===== config.mk =====
export PLATFORM = ihp-sg13g2
export DESIGN_NAME = mem_port_arbiter_flat
export DESIGN_NICKNAME = d
export VERILOG_FILES = /design/src/rtl/mem_port_arbiter_if.sv /design/src/rtl/mem_port_arbiter.sv /design/src/flat_wrapper.sv
export SDC_FILE = /design/constraint.sdc
export NUM_CORES = 1
export LEC_CHECK = 0
export BUFFER_PORTS_ARGS = -buffer_cell sg13g2_buf_2
export CELL_PAD_IN_SITES_DETAIL_PLACEMENT = 0
export CELL_PAD_IN_SITES_GLOBAL_PLACEMENT = 2
export CORE_UTILIZATION = 35
export CTS_BUF_LIST = sg13g2_buf_4 sg13g2_buf_8
export CTS_CLUSTER_DIAMETER = 200
export DETAILED_ROUTE_END_ITERATION = 7
export GPL_TIMING_DRIVEN = 0
export PLACE_DENSITY_LB_ADDON = 0.05
export SYNTH_ARGS = -nofsm -noshare
export SYNTH_HDL_FRONTEND = slang
export SYNTH_SLANG_ARGS = --single-unit

===== constraint.sdc =====
create_clock -name clk -period 3.04 [get_ports clk]
set_input_delay 0.456 -clock clk [delete_from_list [all_inputs] [get_ports clk]]
set_output_delay 0.456 -clock clk [all_outputs]
set_load 0.1 [all_outputs]

===== src/rtl/mem_port_arbiter_if.sv =====
// Bundle of the fetch, load/store and memory-side signals around mem_port_arbiter.
// slave is the arbiter's view; master is the pipeline plus memory model.
interface mem_port_arbiter_if #(
    parameter int AW = 16,
    parameter int DW = 16
);
    logic          i_req;
    logic [AW-1:0] i_addr;
    logic          i_flush;
    logic [DW-1:0] i_rdata;
    logic          i_ack;
    logic          stall_if;

    logic          d_re;
    logic          d_we;
    logic [AW-1:0] d_addr;
    logic [DW-1:0] d_wdata;
    logic [DW-1:0] d_rdata;
    logic          d_ack;
    logic          stall_mem;

    logic          mem_en;
    logic          mem_we;
    logic [AW-1:0] mem_addr;
    logic [DW-1:0] mem_wdata;
    logic [DW-1:0] mem_rdata;
    logic          mem_ready;

    modport slave (
        input  i_req, i_addr, i_flush, d_re, d_we, d_addr, d_wdata, mem_rdata, mem_ready,
        output i_rdata, i_ack, stall_if, d_rdata, d_ack, stall_mem,
               mem_en, mem_we, mem_addr, mem_wdata
    );

    modport master (
        output i_req, i_addr, i_flush, d_re, d_we, d_addr, d_wdata, mem_rdata, mem_ready,
        input  i_rdata, i_ack, stall_if, d_rdata, d_ack, stall_mem,
               mem_en, mem_we, mem_addr, mem_wdata
    );
endinterface


===== src/rtl/mem_port_arbiter.sv =====
// Serialises IF fetches and MEM loads/stores onto one single-ported,
// variable-latency memory, returning one-cycle acks and per-port stalls.
module mem_port_arbiter #(
    parameter int AW           = 16,
    parameter int DW           = 16,
    parameter int STARVE_LIMIT = 4
) (
    input logic               clk,
    input logic               rst_n,
    mem_port_arbiter_if.slave bus
);
    localparam int            CW      = $clog2(STARVE_LIMIT + 1);
    localparam logic [CW-1:0] LIMIT_C = CW'(STARVE_LIMIT);

    typedef enum logic [1:0] {
        IDLE  = 2'd0,
        I_ACC = 2'd1,
        D_ACC = 2'd2
    } state_e;

    state_e        state_q, state_d;
    logic [CW-1:0] starve_q, starve_d;
    logic          drop_q, drop_d;
    logic          i_ack_q, i_ack_d;
    logic          d_ack_q, d_ack_d;
    logic [DW-1:0] i_rdata_q, i_rdata_d;
    logic [DW-1:0] d_rdata_q, d_rdata_d;
    logic [AW-1:0] mem_addr_q, mem_addr_d;
    logic [DW-1:0] mem_wdata_q, mem_wdata_d;
    logic          mem_we_q, mem_we_d;

    logic          i_elig;
    logic          d_elig;
    logic          grant_i;
    logic          grant_d;
    logic          drop_now;

    // A port acked this cycle still shows its finished request, so mask it once.
    always_comb begin
        i_elig   = bus.i_req & ~i_ack_q & ~bus.i_flush;
        d_elig   = (bus.d_re | bus.d_we) & ~d_ack_q;
        grant_i  = i_elig & (~d_elig | (starve_q >= LIMIT_C));
        grant_d  = d_elig & ~grant_i;
        drop_now = drop_q | bus.i_flush;
    end

    always_comb begin
        state_d     = state_q;
        starve_d    = starve_q;
        drop_d      = drop_q;
        i_ack_d     = 1'b0;
        d_ack_d     = 1'b0;
        i_rdata_d   = i_rdata_q;
        d_rdata_d   = d_rdata_q;
        mem_addr_d  = mem_addr_q;
        mem_wdata_d = mem_wdata_q;
        mem_we_d    = mem_we_q;

        unique case (state_q)
            IDLE: begin
                drop_d = 1'b0;
                if (grant_i) begin
                    state_d    = I_ACC;
                    mem_addr_d = bus.i_addr;
                    mem_we_d   = 1'b0;
                    starve_d   = '0;
                end else if (grant_d) begin
                    state_d     = D_ACC;
                    mem_addr_d  = bus.d_addr;
                    mem_wdata_d = bus.d_wdata;
                    mem_we_d    = bus.d_we;
                    if (!bus.i_req) begin
                        starve_d = '0;
                    end else if (starve_q != LIMIT_C) begin
                        starve_d = starve_q + 1'b1;
                    end
                end
            end
            I_ACC: begin
                drop_d = drop_now;
                if (bus.mem_ready) begin
                    state_d  = IDLE;
                    drop_d   = 1'b0;
                    mem_we_d = 1'b0;
                    if (!drop_now) begin
                        i_ack_d   = 1'b1;
                        i_rdata_d = bus.mem_rdata;
                    end
                end
            end
            D_ACC: begin
                if (bus.mem_ready) begin
                    state_d  = IDLE;
                    d_ack_d  = 1'b1;
                    mem_we_d = 1'b0;
                    if (!mem_we_q) begin
                        d_rdata_d = bus.mem_rdata;
                    end
                end
            end
            default: begin
                state_d = IDLE;
            end
        endcase
    end

    always_ff @(posedge clk) begin
        if (!rst_n) begin
            state_q     <= IDLE;
            starve_q    <= '0;
            drop_q      <= 1'b0;
            i_ack_q     <= 1'b0;
            d_ack_q     <= 1'b0;
            i_rdata_q   <= '0;
            d_rdata_q   <= '0;
            mem_addr_q  <= '0;
            mem_wdata_q <= '0;
            mem_we_q    <= 1'b0;
        end else begin
            state_q     <= state_d;
            starve_q    <= starve_d;
            drop_q      <= drop_d;
            i_ack_q     <= i_ack_d;
            d_ack_q     <= d_ack_d;
            i_rdata_q   <= i_rdata_d;
            d_rdata_q   <= d_rdata_d;
            mem_addr_q  <= mem_addr_d;
            mem_wdata_q <= mem_wdata_d;
            mem_we_q    <= mem_we_d;
        end
    end

    assign bus.mem_en    = (state_q != IDLE);
    assign bus.mem_we    = mem_we_q;
    assign bus.mem_addr  = mem_addr_q;
    assign bus.mem_wdata = mem_wdata_q;
    assign bus.i_rdata   = i_rdata_q;
    assign bus.i_ack     = i_ack_q;
    assign bus.d_rdata   = d_rdata_q;
    assign bus.d_ack     = d_ack_q;
    assign bus.stall_if  = bus.i_req & ~i_ack_q;
    assign bus.stall_mem = (bus.d_re | bus.d_we) & ~d_ack_q;
endmodule


===== src/flat_wrapper.sv =====
// flat-port wrapper written by rule: the top's interface ports become plain ports
module mem_port_arbiter_flat 
#(
    parameter int AW           = 16,
    parameter int DW           = 16,
    parameter int STARVE_LIMIT = 4
)
  (clk, rst_n, bus_i_req, bus_i_addr, bus_i_flush, bus_d_re, bus_d_we, bus_d_addr, bus_d_wdata, bus_mem_rdata, bus_mem_ready, bus_i_rdata, bus_i_ack, bus_stall_if, bus_d_rdata, bus_d_ack, bus_stall_mem, bus_mem_en, bus_mem_we, bus_mem_addr, bus_mem_wdata);
  mem_port_arbiter_if #(.AW(AW), .DW(DW)) bus_i ();
  input logic clk;
  input logic rst_n;
  input wire logic [$bits(bus_i.i_req)-1:0] bus_i_req;
  input wire logic [$bits(bus_i.i_addr)-1:0] bus_i_addr;
  input wire logic [$bits(bus_i.i_flush)-1:0] bus_i_flush;
  input wire logic [$bits(bus_i.d_re)-1:0] bus_d_re;
  input wire logic [$bits(bus_i.d_we)-1:0] bus_d_we;
  input wire logic [$bits(bus_i.d_addr)-1:0] bus_d_addr;
  input wire logic [$bits(bus_i.d_wdata)-1:0] bus_d_wdata;
  input wire logic [$bits(bus_i.mem_rdata)-1:0] bus_mem_rdata;
  input wire logic [$bits(bus_i.mem_ready)-1:0] bus_mem_ready;
  output wire logic [$bits(bus_i.i_rdata)-1:0] bus_i_rdata;
  output wire logic [$bits(bus_i.i_ack)-1:0] bus_i_ack;
  output wire logic [$bits(bus_i.stall_if)-1:0] bus_stall_if;
  output wire logic [$bits(bus_i.d_rdata)-1:0] bus_d_rdata;
  output wire logic [$bits(bus_i.d_ack)-1:0] bus_d_ack;
  output wire logic [$bits(bus_i.stall_mem)-1:0] bus_stall_mem;
  output wire logic [$bits(bus_i.mem_en)-1:0] bus_mem_en;
  output wire logic [$bits(bus_i.mem_we)-1:0] bus_mem_we;
  output wire logic [$bits(bus_i.mem_addr)-1:0] bus_mem_addr;
  output wire logic [$bits(bus_i.mem_wdata)-1:0] bus_mem_wdata;
  assign bus_i.i_req = bus_i_req;
  assign bus_i.i_addr = bus_i_addr;
  assign bus_i.i_flush = bus_i_flush;
  assign bus_i.d_re = bus_d_re;
  assign bus_i.d_we = bus_d_we;
  assign bus_i.d_addr = bus_d_addr;
  assign bus_i.d_wdata = bus_d_wdata;
  assign bus_i.mem_rdata = bus_mem_rdata;
  assign bus_i.mem_ready = bus_mem_ready;
  assign bus_i_rdata = bus_i.i_rdata;
  assign bus_i_ack = bus_i.i_ack;
  assign bus_stall_if = bus_i.stall_if;
  assign bus_d_rdata = bus_i.d_rdata;
  assign bus_d_ack = bus_i.d_ack;
  assign bus_stall_mem = bus_i.stall_mem;
  assign bus_mem_en = bus_i.mem_en;
  assign bus_mem_we = bus_i.mem_we;
  assign bus_mem_addr = bus_i.mem_addr;
  assign bus_mem_wdata = bus_i.mem_wdata;
  mem_port_arbiter #(.AW(AW), .DW(DW), .STARVE_LIMIT(STARVE_LIMIT)) u_core (.clk(clk), .rst_n(rst_n), .bus(bus_i));
endmodule

After elaboration in Yosys (flattened, before gate mapping)
Index checks and enable logic that the tools add are counted.
Word-level totals
  register bits after elaboration: 73
Cells by class
  reduce and logical (&&, ||, !) cells: 15
  bitwise gates (word level): 15
  $add $sub $neg: 1
  order comparisons: 1
  multiplexer cells: 18
  equality and inequality tests: 6
Operator list (count)
  16-bit 2-to-1 mux: 2
  3-bit AND reduction: 6
  3-bit 2-to-1 mux: 4
  2-bit nonzero test: 4
  1-bit NOT: 7
  1-bit 2-to-1 mux: 6
  2-bit 2-to-1 mux: 3
  3-bit by 1-bit != test with 1-bit output, second input constant: 2
  2-bit AND reduction: 3
  1-bit bitwise AND: 5
  1-bit case mux with 2 select lines: 2
  2-bit case mux with 2 select lines: 1
  3-bit by 1-bit adder with 3-bit output, second input constant: 1
  3-bit greater-or-equal comparator, second input constant: 1
  3-bit != test, second input constant: 1
  1-bit bitwise OR: 3
  2-bit by 1-bit == test with 1-bit output, second input constant: 1
  2-bit == test, second input constant: 1
  2-bit logical NOT: 1
  2-bit by 1-bit != test with 1-bit output, second input constant: 1
  2-bit OR reduction: 1

Logic depth before layout (Yosys ltp)
Gate-level depths: netlist of run 1.
  word-level depth: 10
  mapped depth: 8
  mapped depth without buffers: 6

Worst setup path before layout of run 1
OpenSTA, ideal clock, no wires.
  kind: reg2reg
  start: reg u_core.i_ack_q, in the netlist u_core.bus.i_ack
  end: reg u_core.mem_wdata_q[10], in the netlist u_core.bus.mem_wdata[10]
  arrival: 1.631 ns
  stages on the path, launching flop included: 8
  period minus slack after synthesis: 1.749 ns
  library setup time: 0.117 ns
  data required time: 2.923 ns
  slack: 1.291 ns
  path through: dfrbpq_1 -> nor2b_2 -> nand2b_2 -> o21ai_1 -> buf_8 -> buf_16 -> mux2_1 -> and2_1
On the way
  cells in the longest elaborated chain, start to end: 7
RTL lines
  start, declared: RTL line mem_port_arbiter.sv:24  | logic i_ack_q, i_ack_d;
  start signal, assigned: RTL line mem_port_arbiter.sv:123  | i_ack_q <= i_ack_d;
  1-bit NOT *
  1-bit bitwise AND *
  via bus_stall_if: RTL line flat_wrapper.sv:23  | output wire logic [$bits(bus_i.stall_if)-1:0] bus_stall_if;
  1-bit bitwise AND *: RTL line mem_port_arbiter.sv:40  | i_elig = bus.i_req & ~i_ack_q & ~bus.i_flush;
  1-bit bitwise AND *: RTL line mem_port_arbiter.sv:42  | grant_i = i_elig & (~d_elig | (starve_q >= LIMIT_C));
  1-bit NOT *: RTL line mem_port_arbiter.sv:43  | grant_d = d_elig & ~grant_i;
  1-bit bitwise AND: RTL line mem_port_arbiter.sv:43
  3-bit AND reduction (no line) *
  end signal, assigned: RTL line mem_port_arbiter.sv:128  | mem_wdata_q <= mem_wdata_d;
  end, declared: RTL line mem_port_arbiter.sv:29  | logic [DW-1:0] mem_wdata_q, mem_wdata_d;
Mark *: on every way through the listed nets, which the timed path passes. The rest lies on a longest branch.
A chain may end at the register's enable or synchronous reset.

Worst setup path after layout of run 1
  start: in bus_i_req
  end: reg u_core.mem_wdata_q[9], in the netlist u_core.bus.mem_wdata[9]
On the way
  cells in the longest elaborated chain, start to end: 6
RTL lines
  start, declared: RTL line flat_wrapper.sv:12  | input wire logic [$bits(bus_i.i_req)-1:0] bus_i_req;
  1-bit bitwise AND * (2 in series): RTL line mem_port_arbiter.sv:40
  1-bit bitwise AND *: RTL line mem_port_arbiter.sv:42
  1-bit NOT *: RTL line mem_port_arbiter.sv:43
  1-bit bitwise AND: RTL line mem_port_arbiter.sv:43
  3-bit AND reduction (no line) *
Mark *: on every way between the ends. The rest lies on a longest branch, timed or not.

==> reports/qor_table.md, run 1 <==
| Stage | Metric | Value |
|---|---|---|
| run status | Status | finished, violations left |
| run status | Failing checks | max-fanout violations |
| sta | Final Slew Violations | 0 |
| floorplan | Floorplan die height | 170 microns |
| setup path | Crit start category | primary input |
| route | Final antenna-violating net count | 0 |
| pwr | Sequential power share | 55.1% |
| setup path | R2r endpoint | u_core.bus.mem_wdata[9] |
| setup path | Biggest cell delay along the critical path | 0.24 ns |
| sta | Slew margin rel. | 88.9% |
| placement | Placement-stage cell area | 0.00836 sq mm |
| placement | Detail Placement HPWL | 12.3 mm |
| job | Max_cap viols | 0 |
| cts | Sinks on the clock net | 73 |
| pwr | Power per unit of standard cell area | 288 mW/mm^2 |
| placement | Port Buffer Count | 140 |
| pwr | Clock share of power | 26.4% |
| floorplan | Die Area | 0.0290 sq mm |
| pwr | Switching power | 0.611 mW |
| synthesis | Number of synthesized register bits | 73 |
| sta | Setup repair after global routing missed its margin | false |
| setup path | Worst Path Arrival | 1.94 ns |
| sta | Post-route clock period utilization | 56.6% |
| sta | Transition time of the tightest slew-check pin | 0.278 ns |
| route | Via count of the routed design | 3015 |
| setup path | Dominant cell type by count on the critical path | buf_1 |
| final layout | Count of antenna diodes in the layout | 0 |
| hold path | Worst hold path stage count | 2 |
| floorplan | Die X | 170 microns |
| floorplan | Initial core utilization | 35.9% |
| placement | Last weighted congestion value of the routability-driven placer | 0.499 |
| cts | Maximum buffer depth of the clock tree | 2 |
| route | WL/cell | 24.1 microns |
| hold path | Endpoint of the worst hold path | u_core.drop_q |
| sta | Final-report hold violation count | 0 |
| global route | Via count of the first global-routing pass | 3333 |
| final layout | Layout Area Growth over Synthesis | 37.4% |
| hold path | Hold Path Class | flip-flop to flip-flop |
| route | # DRC | 0 |
| cts | Post-cts hold buffer count | 0 |
| global route | Wire length of the first global-routing pass | 22.5 mm |
| final layout | Multi-input gate area | 0.00234 sq mm |
| cts | Number of post-CTS setup repair buffers | 0 |
| pwr | Leakage dissipation | 605 nW |
| pwr | Switching share of total power | 24.2% |
| setup path | CP endpoint kind | flip-flop |
| setup path | Crit path buf inv count | 5 |
| pwr | Internal power | 1.92 mW |
| route | Final Routed Wirelength | 15.0 mm |
| synthesis | Cells after Synth | 362 |
| synthesis | Cell variety after synth | 30 |
| setup path | RR Startpoint | u_core.bus.i_ack |
| cts | Count of instances resized after the clock tree is built | 0 |
| route | First-pass detailed-route iteration total | 4 |
| synthesis | Proportion of synthesized chip area in sequential cells | 55.9% |
| sta | Min Tclk post-route | 1.72 ns |
| cts | Clock insertion delay at the later pin of the skew report | 0.33 ns |
| route | Metal2 wire length | 8.56 mm |
| sta | Pins over their fanout limit | 1 |
| hold path | Source of the worst hold timing path | u_core.drop_q |
| global route | Largest net degree at the start of global routing | 17 |
| final layout | Final instance area | 0.00879 sq mm |
| setup path | Kind of cell adding the most delay to the critical path | buffers and inverters |
| sta | Highest clock rate | 581 MHz |
| setup path | R2R setup slack | 1.39 ns |
| cts | Num CTS Buffers | 17 |
| route | Number of DRC violations after detailed-routing iteration 0 | 104 |
| synthesis | Dominant register cell in the synthesized netlist | dfrbpq_1 |
| route | Routed Metal4 length | 42 microns |
| final layout | Area occupied by registers | 0.00358 sq mm |
| sta | Smallest hold slack | 0.299 ns |
| floorplan | Total number of placement rows | 35 |
| sta | Final setup vio count | 0 |
| synthesis | Netlist area before placement | 0.00640 sq mm |
| synthesis | Synthesized area per cell | 17.7 sq um |
| final layout | Number of nets in the layout | 687 |
| cts | Clock-pin slew of the registers on the worst-case setup and hold paths | 0.03 ns |
| setup path | Standard cell with the maximum stage delay on the critical path | buf_1 |
| sta | Setup tns final | 0 ns |
| route | Metal3 routed wirelength | 6.38 mm |
| pwr | Combinational group share of total power | 18.5% |
| setup path | Register-to-Register Path Depth | 9 |
| global route | Sum of overflow across all layers after global routing | 0 |
| final layout | Filler Cell Count | 1105 |
| setup path | Cell-by-cell listing of the critical path | buf_2 -> nor2b_2 -> nand2b_2 -> o21ai_1 -> buf_8 -> buf_1 -> buf_16 -> buf_1 -> mux2_1 -> and2_1 |
| route | Post-detailed-route via-to-cell ratio | 4.86 |
| sta | Max Clock Skew | 0.00704 ns |
| synthesis | Synth warn | 1 |
| setup path | Max Fanout on Critical Path | 8 |
| floorplan | Count of inserted tapcells | 0 |
| cts | CTS tree | built |
| cts | H-Tree Level Count | 4 |
| final layout | Layout cell share with drive strength beyond 1 | 29.1% |
| global route | Number of antenna violations at the first check in global routing | 0 |
| floorplan | Top-Level Pins | 141 |
| floorplan | Core region area | 0.0178 sq mm |
| pwr | Worst VDD drop | 0.00435 V |
| setup path | Required arrival time at the worst endpoint | 3.26 ns |
| global route | All-layer global routing usage | 7.05% |
| cts | Cell at the root of the clock tree | buf_4 |
| setup path | Kind of critical path | primary input to flip-flop |
cells in the final DEF (no fill, tap or decap), types with 2 or more instances in the layout:
cell,instances
nor3_1,4
mux2_1,26
buf_4,3
mux2_2,8
a21oi_2,2
and2_1,21
nand2_1,37
buf_1,39
nor2b_1,4
buf_2,143
tiehi,73
nand2b_1,17
nor2_1,4
inv_1,45
o21ai_1,38
a21oi_1,54
buf_8,18
dfrbpq_1,73
synth_stat cells, types with 2 or more instances:
master	n	area share, %
a21oi_2	2	0.45
buf_8	2	0.74
nor2_1	4	0.45
o21ai_1	38	5.4
nand2b_1	17	2.4
and2_1	21	3.0
inv_1	38	3.2
buf_2	3	0.43
mux2_2	8	2.5
nor2b_1	4	0.57
a21oi_1	54	7.7
dfrbpq_1	73	56
nor3_1	4	0.57
buf_1	16	1.8
nand2_1	37	4.2
mux2_1	26	7.4
buf_4	2	0.45
power groups by stage:
stage                     logic (mW)  clock network (mW)  registers [mW]
after global routing           0.499               0.733            1.40
final                          0.468               0.669            1.39
after floorplan                0.157                   0            1.59
after detailed placement       0.472                   0            1.41
after CTS                      0.474               0.692            1.39
after global placement         0.459                   0            1.41
logic make-up after synthesis:
kind of cell    after synthesis  share of synthesized area, %
buf+inv                      62                          7.37
compound gates               96                          13.9
mux                          34                          9.87
simple gates                 96                          12.8
flops                        73                          55.9
other cells                   1                         0.113
metal layers:
metal / GRT usage [%] / share of wire [%] / vias to the layer above
Metal1: - / - / 1686
Metal4: 0 / 0.28 / 0
Metal5: 0 / 0 / -
Metal2: 17.9 / 57 / 1317
Metal3: 11.0 / 43 / 12
layout make-up:
| cell class | instances | share of cell area (%) |
|---|---|---|
| inverter | 38 | 2.35 |
| buffer | 24 | 3.01 |
| tie | 73 | 6.03 |
| clock inverter | 7 | 0.434 |
| sequential | 73 | 40.7 |
| clock buffer | 17 | 4.46 |
| multi-input combinational | 226 | 26.7 |
| timing repair buffer | 163 | 16.4 |
worst reg2reg max path, stage by stage, from the launching register on:
cell,delay (ns)
dfrbpq_1,0.18
nor2b_2,0.07
nand2b_2,0.11
o21ai_1,0.16
buf_8,0.11
buf_1,0.24
buf_16,0.15
buf_1,0.22
mux2_1,0.22
and2_1,0.08
registers in the layout (all words and copies together), names as in the netlist:
register	count
u_core.bus.d_rdata	16
u_core.bus.d_ack	1
u_core.bus.mem_addr	16
u_core.bus.i_ack	1
u_core.bus.mem_wdata	16
u_core.state_q	2
u_core.bus.mem_we	1
u_core.bus.i_rdata	16
u_core.drop_q	1
u_core.starve_q	3
how the worst max path moves through the flow:
| stage | start | endpoint | slack [ns] | cells after the start |
|---|---|---|---|---|
| after floorplan | u_core.bus.i_ack | u_core.bus.mem_wdata[10] | 1.29 | 7 |
| after global placement | bus_d_we | bus_stall_mem | 1.51 | 5 |
| after detailed placement | bus_i_req | u_core.bus.mem_wdata[9] | 0.94 | 10 |
| after CTS | bus_i_req | u_core.bus.mem_wdata[9] | 1.29 | 10 |
| after global routing | bus_i_req | u_core.bus.mem_wdata[9] | 1.23 | 10 |
| final | bus_i_req | u_core.bus.mem_wdata[9] | 1.32 | 10 |
per-stage QoR:
stage          power [mW]  setup WS [ns]  instances  util, %
6_report             2.53           1.32        621     49.2
5_1_grt              2.63           1.23        621     49.2
4_1_cts              2.56           1.29        621     49.2
3_5_place_dp         1.88          0.938        597     46.8
3_3_place_gp         1.86           1.51        574     45.9
2_1_floorplan        1.75           1.29        434        -
Note: power is estimated with default switching activity, not from simulation.
==> run 2, diff against run 1 <==
--- a/config.mk
+++ b/config.mk
@@ -8,7 +8,7 @@
 export BUFFER_PORTS_ARGS = -buffer_cell sg13g2_buf_2
 export CELL_PAD_IN_SITES_DETAIL_PLACEMENT = 0
 export CELL_PAD_IN_SITES_GLOBAL_PLACEMENT = 2
-export CORE_UTILIZATION = 35
+export CORE_UTILIZATION = 33
 export CTS_BUF_LIST = sg13g2_buf_4 sg13g2_buf_8
 export CTS_CLUSTER_DIAMETER = 200
 export DETAILED_ROUTE_END_ITERATION = 7
==> constraint.sdc (replaced) <==
create_clock -name clk -period 1.75 [get_ports clk]
set_input_delay 0.2625 -clock clk [delete_from_list [all_inputs] [get_ports clk]]
set_output_delay 0.2625 -clock clk [all_outputs]
set_load 0.1 [all_outputs]
==> run 2 against run 1 <==
  * The flow still finishes with violations (max-fanout violations)
  * Global-route usage about the same
  * Die area increased by 4.8%
  * Non-clock buffer count unchanged
  * Critical path type is now flip-flop to flip-flop
==> reports/qor_table.md, run 2 (synthesized netlist as in run 1, its figures left out) <==
| Stage | Metric | Value | vs previous |
|---|---|---|---|
| placement | Detail Placement HPWL | 12.7 mm | was 12.3 mm |
| sta | Smallest setup slack after layout | 0.217 ns | was 1.32 ns |
| route | WL/cell | 24.6 microns | was 24.1 microns |
| sta | Final-report hold violation count | 0 | unchanged |
| pwr | Leakage dissipation | 669 nW | was 605 nW |
| pwr | Combinational group share of total power | 18.3% | was 18.5% |
| route | Via count of the routed design | 2978 | was 3015 |
| route | Final antenna-violating net count | 0 | unchanged |
| route | Metal3 routed wirelength | 6.60 mm | was 6.38 mm |
| pwr | Switching power | 1.08 mW | was 0.611 mW |
| route | Number of DRC violations after detailed-routing iteration 0 | 143 | was 104 |
| global route | Sum of overflow across all layers after global routing | 0 | unchanged |
| final layout | Layout Area Growth over Synthesis | 37.5% | was 37.4% |
| setup path | Required arrival time at the worst endpoint | 1.86 ns | was 3.26 ns |
| pwr | Clock share of power | 27.0% | was 26.4% |
| cts | Num CTS Buffers | 17 | unchanged |
| placement | Port Buffer Count | 140 | unchanged |
| setup path | Crit start category | flip-flop | was primary input |
| sta | Transition time of the tightest slew-check pin | 0.242 ns | was 0.278 ns |
| sta | Setup repair after global routing missed its margin | false | unchanged |
| placement | Pre-CTS WS | -0.163 ns | was 0.938 ns |
| final layout | Layout Utilization | 46.6% | was 49.2% |
| global route | All-layer global routing usage | 7.04% | was 7.05% |
| setup path | Worst Path Arrival | 1.64 ns | was 1.94 ns |
| floorplan | Top-Level Pins | 141 | unchanged |
| final layout | Commonest cells after routing, fill and taps aside | 144 x buf_2, 73 x dfrbpq_1, 73 x tiehi, 54 x a21oi_1, 45 x inv_1 | was 143 x buf_2, 73 x dfrbpq_1, 73 x tiehi, 54 x a21oi_1, 45 x inv_1 |
| pwr | Worst VDD drop | 0.00571 V | was 0.00435 V |
| setup path | Max Fanout on Critical Path | 8 | unchanged |
| cts | H-Tree Level Count | 4 | unchanged |
| pwr | Internal power | 3.36 mW | was 1.92 mW |
| placement | Last weighted congestion value of the routability-driven placer | 0.519 | was 0.499 |
| sta | Min Tclk post-route | 1.53 ns |  |
| floorplan | Core region area | 0.0189 sq mm | was 0.0178 sq mm |
| final layout | Final instance area | 0.00880 sq mm | was 0.00879 sq mm |
| cts | Maximum buffer depth of the clock tree | 2 | unchanged |
| cts | Sinks on the clock net | 73 | unchanged |
| floorplan | Floorplan die height | 174 microns | was 170 microns |
| hold path | Hold Path Class | primary input to flip-flop | was flip-flop to flip-flop |
| job | Max_cap viols | 0 | unchanged |
| setup path | CP endpoint kind | flip-flop | unchanged |
| route | First-pass detailed-route iteration total | 4 | unchanged |
| sta | Post-route clock period utilization | 87.6% |  |
| floorplan | Initial core utilization | 33.9% | was 35.9% |
| floorplan | Total number of placement rows | 36 | was 35 |
| cts | Count of instances resized after the clock tree is built | 0 | unchanged |
| run status | Failing checks | max-fanout violations | unchanged |
| final layout | Filler Cell Count | 1190 | was 1105 |
| floorplan | Die Area | 0.0304 sq mm | was 0.0290 sq mm |
| cts | Clock insertion delay at the later pin of the skew report | 0.23 ns | was 0.33 ns |
| pwr | Power per unit of standard cell area | 504 mW/mm^2 | was 288 mW/mm^2 |
| run status | Status | finished, violations left | unchanged |
| route | Metal2 wire length | 8.63 mm | was 8.56 mm |
| route | Routed Metal4 length | 60 microns | was 42 microns |
| hold path | Worst hold path stage count | 3 | was 2 |
| route | # DRC | 0 | unchanged |
| global route | Wire length of the first global-routing pass | 23.5 mm | was 22.5 mm |
| setup path | Kind of critical path | flip-flop to flip-flop | was primary input to flip-flop |
| route | Final Routed Wirelength | 15.3 mm | was 15.0 mm |
| sta | Slew margin rel. | 90.3% | was 88.9% |
| final layout | Count of antenna diodes in the layout | 0 | unchanged |
| route | Post-detailed-route via-to-cell ratio | 4.80 | was 4.86 |
| placement | Placement-stage cell area | 0.00836 sq mm | unchanged |
| sta | Highest clock rate | 652 MHz |  |
| global route | Largest net degree at the start of global routing | 17 | unchanged |
| setup path | Register-to-Register Path Depth | 10 | was 9 |
| pwr | Switching share of total power | 24.3% | was 24.2% |
| global route | Number of antenna violations at the first check in global routing | 0 | unchanged |
| cts | CTS tree | built | unchanged |
| route | Top metal layer carrying routed signals | Metal4 | unchanged |
| cts | Post-cts hold buffer count | 0 | unchanged |
| global route | Via count of the first global-routing pass | 3447 | was 3333 |
| final layout | Number of nets in the layout | 687 | unchanged |
| final layout | Layout cell share with drive strength beyond 1 | 29.3% | was 29.1% |
| sta | Pins over their fanout limit | 1 | unchanged |
| floorplan | Die X | 174 microns | was 170 microns |
| sta | Smallest hold slack | 0.214 ns | was 0.299 ns |
| cts | Cell at the root of the clock tree | buf_8 | was buf_4 |
| sta | Max Clock Skew | 0.00394 ns | was 0.00704 ns |
| cts | Number of post-CTS setup repair buffers | 0 | unchanged |
| pwr | Sequential power share | 54.7% | was 55.1% |
| final layout | Leading cell type in the layout, fill and taps excluded | buf_2 | unchanged |
| sta | Final setup vio count | 0 | unchanged |
| cts | Clock-pin slew of the registers on the worst-case setup and hold paths | 0.03 ns | about the same |
| sta | Final Slew Violations | 0 | unchanged |
| floorplan | Count of inserted tapcells | 0 | unchanged |
==> run 2: cell types whose count changed in the layout (fill, tap and decap cells not counted) <==
cell   delta
buf_8     +1
buf_2     +1
buf_1     -1
buf_4     -1
==> run 2: metrics by stage <==
stage	TNS, ns	instances	power [mW]
after floorplan	0	434	3.04
after global placement	0	574	3.24
after detailed placement	-0.991	597	3.26
after CTS	0	621	4.47
after global routing	0	621	4.60
final	0	621	4.44
==> run 2: layout make-up <==
type                            count  area, sq um  area share [%]
Inverter                           38          207            2.35
Clock buffer                       17          401            4.56
Clock inverter                      7         38.1           0.433
Multi-Input combinational cell    226         2340            26.6
Timing Repair Buffer              163         1440            16.4
Buffer                             24          265            3.01
Tie cell                           73          530            6.02
Sequential cell                    73         3580            40.6
==> run 2: worst paths after layout <==
path                     start  slack, ns                  endpoint
max reg2reg  u_core.state_q[1]       0.22  u_core.bus.mem_wdata[11]
max          u_core.state_q[1]       0.22  u_core.bus.mem_wdata[11]
min          bus_mem_rdata[15]       0.21    u_core.bus.d_rdata[15]
min reg2reg      u_core.drop_q       0.30             u_core.drop_q
==> run 2: layer usage <==
layer	track usage, %	vias to the layer above
Metal1	-	1686
Metal2	18.1	1285
Metal3	10.9	7
Metal4	0	0
Metal5	0	-
==> run 2: critical path, stage by stage (launching register included) <==
cell	delay (ns)
dfrbpq_1	0.21
or2_1	0.09
buf_2	0.12
nor3_2	0.05
o21ai_1	0.07
buf_8	0.11
buf_2	0.16
buf_16	0.11
buf_1	0.21
mux2_1	0.21
and2_1	0.08
==> run 2: power by group through the flow <==
stage	Combinational, mW	Sequential (mW)	Clock, mW
finish	0.812	2.42	1.20
global route	0.870	2.43	1.30
CTS	0.821	2.43	1.23
detailed placement	0.819	2.45	0
global placement	0.798	2.44	0
floorplan	0.272	2.77	0
==> run 3, diff against run 2 <==
--- a/config.mk
+++ b/config.mk
@@ -5,10 +5,11 @@
 export SDC_FILE = /design/constraint.sdc
 export NUM_CORES = 1
 export LEC_CHECK = 0
+export ABC_AREA = 1
 export BUFFER_PORTS_ARGS = -buffer_cell sg13g2_buf_2
 export CELL_PAD_IN_SITES_DETAIL_PLACEMENT = 0
 export CELL_PAD_IN_SITES_GLOBAL_PLACEMENT = 2
-export CORE_UTILIZATION = 33
+export CORE_UTILIZATION = 31
 export CTS_BUF_LIST = sg13g2_buf_4 sg13g2_buf_8
 export CTS_CLUSTER_DIAMETER = 200
 export DETAILED_ROUTE_END_ITERATION = 7
==> constraint.sdc (replaced) <==
create_clock -name clk -period 1.7 [get_ports clk]
set_input_delay 0.255 -clock clk [delete_from_list [all_inputs] [get_ports clk]]
set_output_delay 0.255 -clock clk [all_outputs]
set_load 0.1 [all_outputs]
==> run 3 against run 2 <==
  * The run still ends with max-fanout violations unresolved
  * Sequential share of layout area grew 1.9 points
  * Synthesized area shrank 6.1%
  * Power up 4.6%
  * Utilization decreased by 2.1 points
  * Synthesized cell count grew 1.1%
  * Design area decreased by 4.5%
  * First-iteration DRC count shrank 48%
  * Final cell count grew 0.64%
==> reports/qor_table.md, run 3 <==
| Stage | Metric | Value | vs previous |
|---|---|---|---|
| global route | Largest net degree at the start of global routing | 17 | unchanged |
| route | Number of DRC violations after detailed-routing iteration 0 | 74 | was 143 |
| placement | Placed cell count | 601 | was 597 |
| setup path | CP endpoint kind | flip-flop | unchanged |
| cts | Post-cts hold buffer count | 0 | unchanged |
| final layout | Layout cell share with drive strength beyond 1 | 27.4% | was 29.3% |
| synthesis | Area share of the largest cell type after synthesis | 59.5% | was 55.9% |
| floorplan | Count of inserted tapcells | 0 | unchanged |
| pwr | Switching power | 1.20 mW | was 1.08 mW |
| route | WL/cell | 24.3 microns | was 24.6 microns |
| global route | Via count of the first global-routing pass | 3376 | was 3447 |
| sta | Post-route clock period utilization | 80.5% | was 87.6% |
| global route | Number of antenna violations at the first check in global routing | 0 | unchanged |
| setup path | Required arrival time at the worst endpoint | 1.80 ns | was 1.86 ns |
| final layout | Count of antenna diodes in the layout | 0 | unchanged |
| floorplan | Die Area | 0.0303 sq mm | was 0.0304 sq mm |
| hold path | Hold Path Class | primary input to flip-flop | unchanged |
| sta | Transition time of the tightest slew-check pin | 0.228 ns | was 0.242 ns |
| route | # DRC | 0 | unchanged |
| floorplan | Die X | 174 microns | about the same |
| floorplan | Top-Level Pins | 141 | unchanged |
| placement | Detail Placement HPWL | 12.2 mm | was 12.7 mm |
| sta | Max Clock Skew | 0.00609 ns | was 0.00394 ns |
| cts | Number of post-CTS setup repair buffers | 0 | unchanged |
| pwr | Power per unit of standard cell area | 552 mW/mm^2 | was 504 mW/mm^2 |
| synthesis | Synth warn | 1 | unchanged |
| sta | Setup tns final | 0 ns | unchanged |
| cts | Clock insertion delay at the later pin of the skew report | 0.23 ns | about the same |
| pwr | Final total power | 4.64 mW | was 4.44 mW |
| sta | Final-report hold violation count | 0 | unchanged |
| floorplan | Floorplan die height | 174 microns | about the same |
| synthesis | Cells after Synth | 366 | was 362 |
| floorplan | Initial core utilization | 31.8% | was 33.9% |
| global route | Sum of overflow across all layers after global routing | 0 | unchanged |
| route | First-pass detailed-route iteration total | 4 | unchanged |
| sta | Pins over their fanout limit | 1 | unchanged |
| global route | Wire length of the first global-routing pass | 22.7 mm | was 23.5 mm |
| sta | Setup repair after global routing missed its margin | false | unchanged |
| pwr | Combinational group share of total power | 19.2% | was 18.3% |
| synthesis | Top post-synthesis cells by area | dfrbpq_1 60%, a21oi_1 13%, o21ai_1 9.8%, inv_1 5.0%, nand2_1 3.4% | was dfrbpq_1 56%, a21oi_1 7.7%, mux2_1 7.4%, o21ai_1 5.4%, nand2_1 4.2% |
| cts | Maximum buffer depth of the clock tree | 2 | unchanged |
| floorplan | Total number of placement rows | 36 | unchanged |
| final layout | Count of non-filler cells in the finished layout | 625 | was 621 |
| sta | Final setup vio count | 0 | unchanged |
| pwr | Switching share of total power | 25.9% | was 24.3% |
| cts | Sinks on the clock net | 73 | unchanged |
| setup path | Crit start category | flip-flop | unchanged |
| final layout | Commonest cells after routing, fill and taps aside | 144 x buf_2, 87 x a21oi_1, 73 x dfrbpq_1, 73 x tiehi, 65 x o21ai_1 | was 144 x buf_2, 73 x dfrbpq_1, 73 x tiehi, 54 x a21oi_1, 45 x inv_1 |
| run status | Failing checks | max-fanout violations | unchanged |
| pwr | Sequential power share | 54.6% | was 54.7% |
| cts | CTS tree | built | unchanged |
| sta | Final Slew Violations | 0 | unchanged |
| synthesis | Dominant register cell in the synthesized netlist | dfrbpq_1 | unchanged |
| pwr | Worst VDD drop | 0.00552 V | was 0.00571 V |
| cts | Num CTS Buffers | 17 | unchanged |
| final layout | Leading cell type in the layout, fill and taps excluded | buf_2 | unchanged |
| job | Max_cap viols | 0 | unchanged |
| final layout | Number of nets in the layout | 691 | was 687 |
| synthesis | Synthesized area per cell | 16.4 sq um | was 17.7 sq um |
| synthesis | Netlist area before placement | 0.00601 sq mm | was 0.00640 sq mm |
| pwr | Clock share of power | 26.2% | was 27.0% |
| cts | H-Tree Level Count | 4 | unchanged |
| synthesis | Cell with the most instances after synthesis | a21oi_1 | was dfrbpq_1 |
| synthesis | Number of synthesized register bits | 73 | unchanged |
| pwr | Internal power | 3.44 mW | was 3.36 mW |
| cts | Cell at the root of the clock tree | buf_8 | unchanged |
| global route | All-layer global routing usage | 6.91% | was 7.04% |
| cts | Count of instances resized after the clock tree is built | 0 | unchanged |
| final layout | Layout Area Growth over Synthesis | 39.9% | was 37.5% |
| synthesis | Top cell types by occurrence after synthesis | 87 x a21oi_1, 73 x dfrbpq_1, 65 x o21ai_1 | was 73 x dfrbpq_1, 54 x a21oi_1, 38 x inv_1, 38 x o21ai_1, 37 x nand2_1 |
| sta | Slew margin rel. | 90.9% | was 90.3% |
| placement | Port Buffer Count | 139 | was 140 |
| sta | Highest clock rate | 730 MHz | was 652 MHz |
| setup path | Worst Path Arrival | 1.47 ns | was 1.64 ns |
| floorplan | Core region area | 0.0189 sq mm | unchanged |
| synthesis | Cell type with the highest aggregate area in the netlist | dfrbpq_1 | unchanged |
| cts | Clock-pin slew of the registers on the worst-case setup and hold paths | 0.03 ns | about the same |
| route | Final antenna-violating net count | 0 | unchanged |
| setup path | Kind of critical path | flip-flop to flip-flop | unchanged |
| route | Post-detailed-route via-to-cell ratio | 4.84 | was 4.80 |
| run status | Status | finished, violations left | unchanged |
| synthesis | Cell variety after synth | 25 | was 30 |
| setup path | Max Fanout on Critical Path | 8 | unchanged |
| synthesis | Proportion of synthesized chip area in sequential cells | 59.5% | was 55.9% |
| pwr | Leakage dissipation | 686 nW | was 669 nW |
| sta | Min Tclk post-route | 1.37 ns | was 1.53 ns |
| route | Final Routed Wirelength | 15.2 mm | was 15.3 mm |
| route | Via count of the routed design | 3022 | was 2978 |
| placement | Last weighted congestion value of the routability-driven placer | 0.535 | was 0.519 |
## run 3: power groups by stage
| stage | clock network, mW | registers [mW] | logic [mW] |
|---|---|---|---|
| floorplan | 0 | 2.97 | 0.229 |
| global placement | 0 | 2.55 | 0.880 |
| detailed placement | 0 | 2.56 | 0.898 |
| CTS | 1.25 | 2.54 | 0.900 |
| global route | 1.32 | 2.54 | 0.952 |
| finish | 1.21 | 2.53 | 0.890 |
## run 3: per-stage QoR
stage	hold slack, ns	setup slack, ns	cell area, sq um	util, %
after floorplan	0.279	0.0781	6530	-
after global placement	0.275	0.453	7790	41.3
after detailed placement	0.278	0.146	7970	42.2
after CTS	0.188	0.295	8400	44.5
after global routing	0.182	0.189	8400	44.5
final	0.203	0.331	8400	44.5
## run 3: path summary, 6_finish.rpt
check / from / end / slack, ns / cells after the start
setup / recovery: u_core.bus.i_ack / u_core.bus.mem_addr[6] / 0.33 / 8
hold / removal: bus_i_addr[4] / u_core.bus.mem_addr[4] / 0.20 / 3
setup reg to reg: u_core.bus.i_ack / u_core.bus.mem_addr[6] / 0.33 / 8
hold reg to reg: u_core.bus.mem_wdata[10] / u_core.bus.mem_wdata[10] / 0.28 / 2
## run 3: area by class of cell
type / count / area [sq um]
fill: 1219 / 10500
sequential: 73 / 3580
multi-input combinational: 211 / 1880
timing repair buffer: 163 / 1440
tie: 73 / 530
clock buffer: 17 / 401
inverter: 56 / 307
buffer: 25 / 238
clock inverter: 7 / 38.1
## run 3: cells by family (layout without fill, tap and decap cells)
logic type,Yosys count,after routing,synth area share [%]
AOI/OAI and AO/OA,152,152,23.0
buffers and inverters,81,268,9.06
DFF,73,73,59.5
and+or+nand+nor,58,58,8.09
other,1,73,0.121
xor gates and xnor gates,1,1,0.242
## run 3: critical path, cell delays in order, from the launching register on
cell	delay (ns)
dfrbpq_1	0.21
nor3_2	0.14
nor2b_1	0.13
buf_2	0.09
buf_1	0.17
buf_2	0.14
buf_1	0.18
nand2_1	0.10
a21oi_1	0.08
## run 3: layer usage
metal   GRT usage [%]  routed length, microns  part of all wire, %
Metal2           16.3                    7770                   51
Metal3           11.8                    7340                   48
Metal4              0                      58                 0.38
Metal5              0                       3                0.020
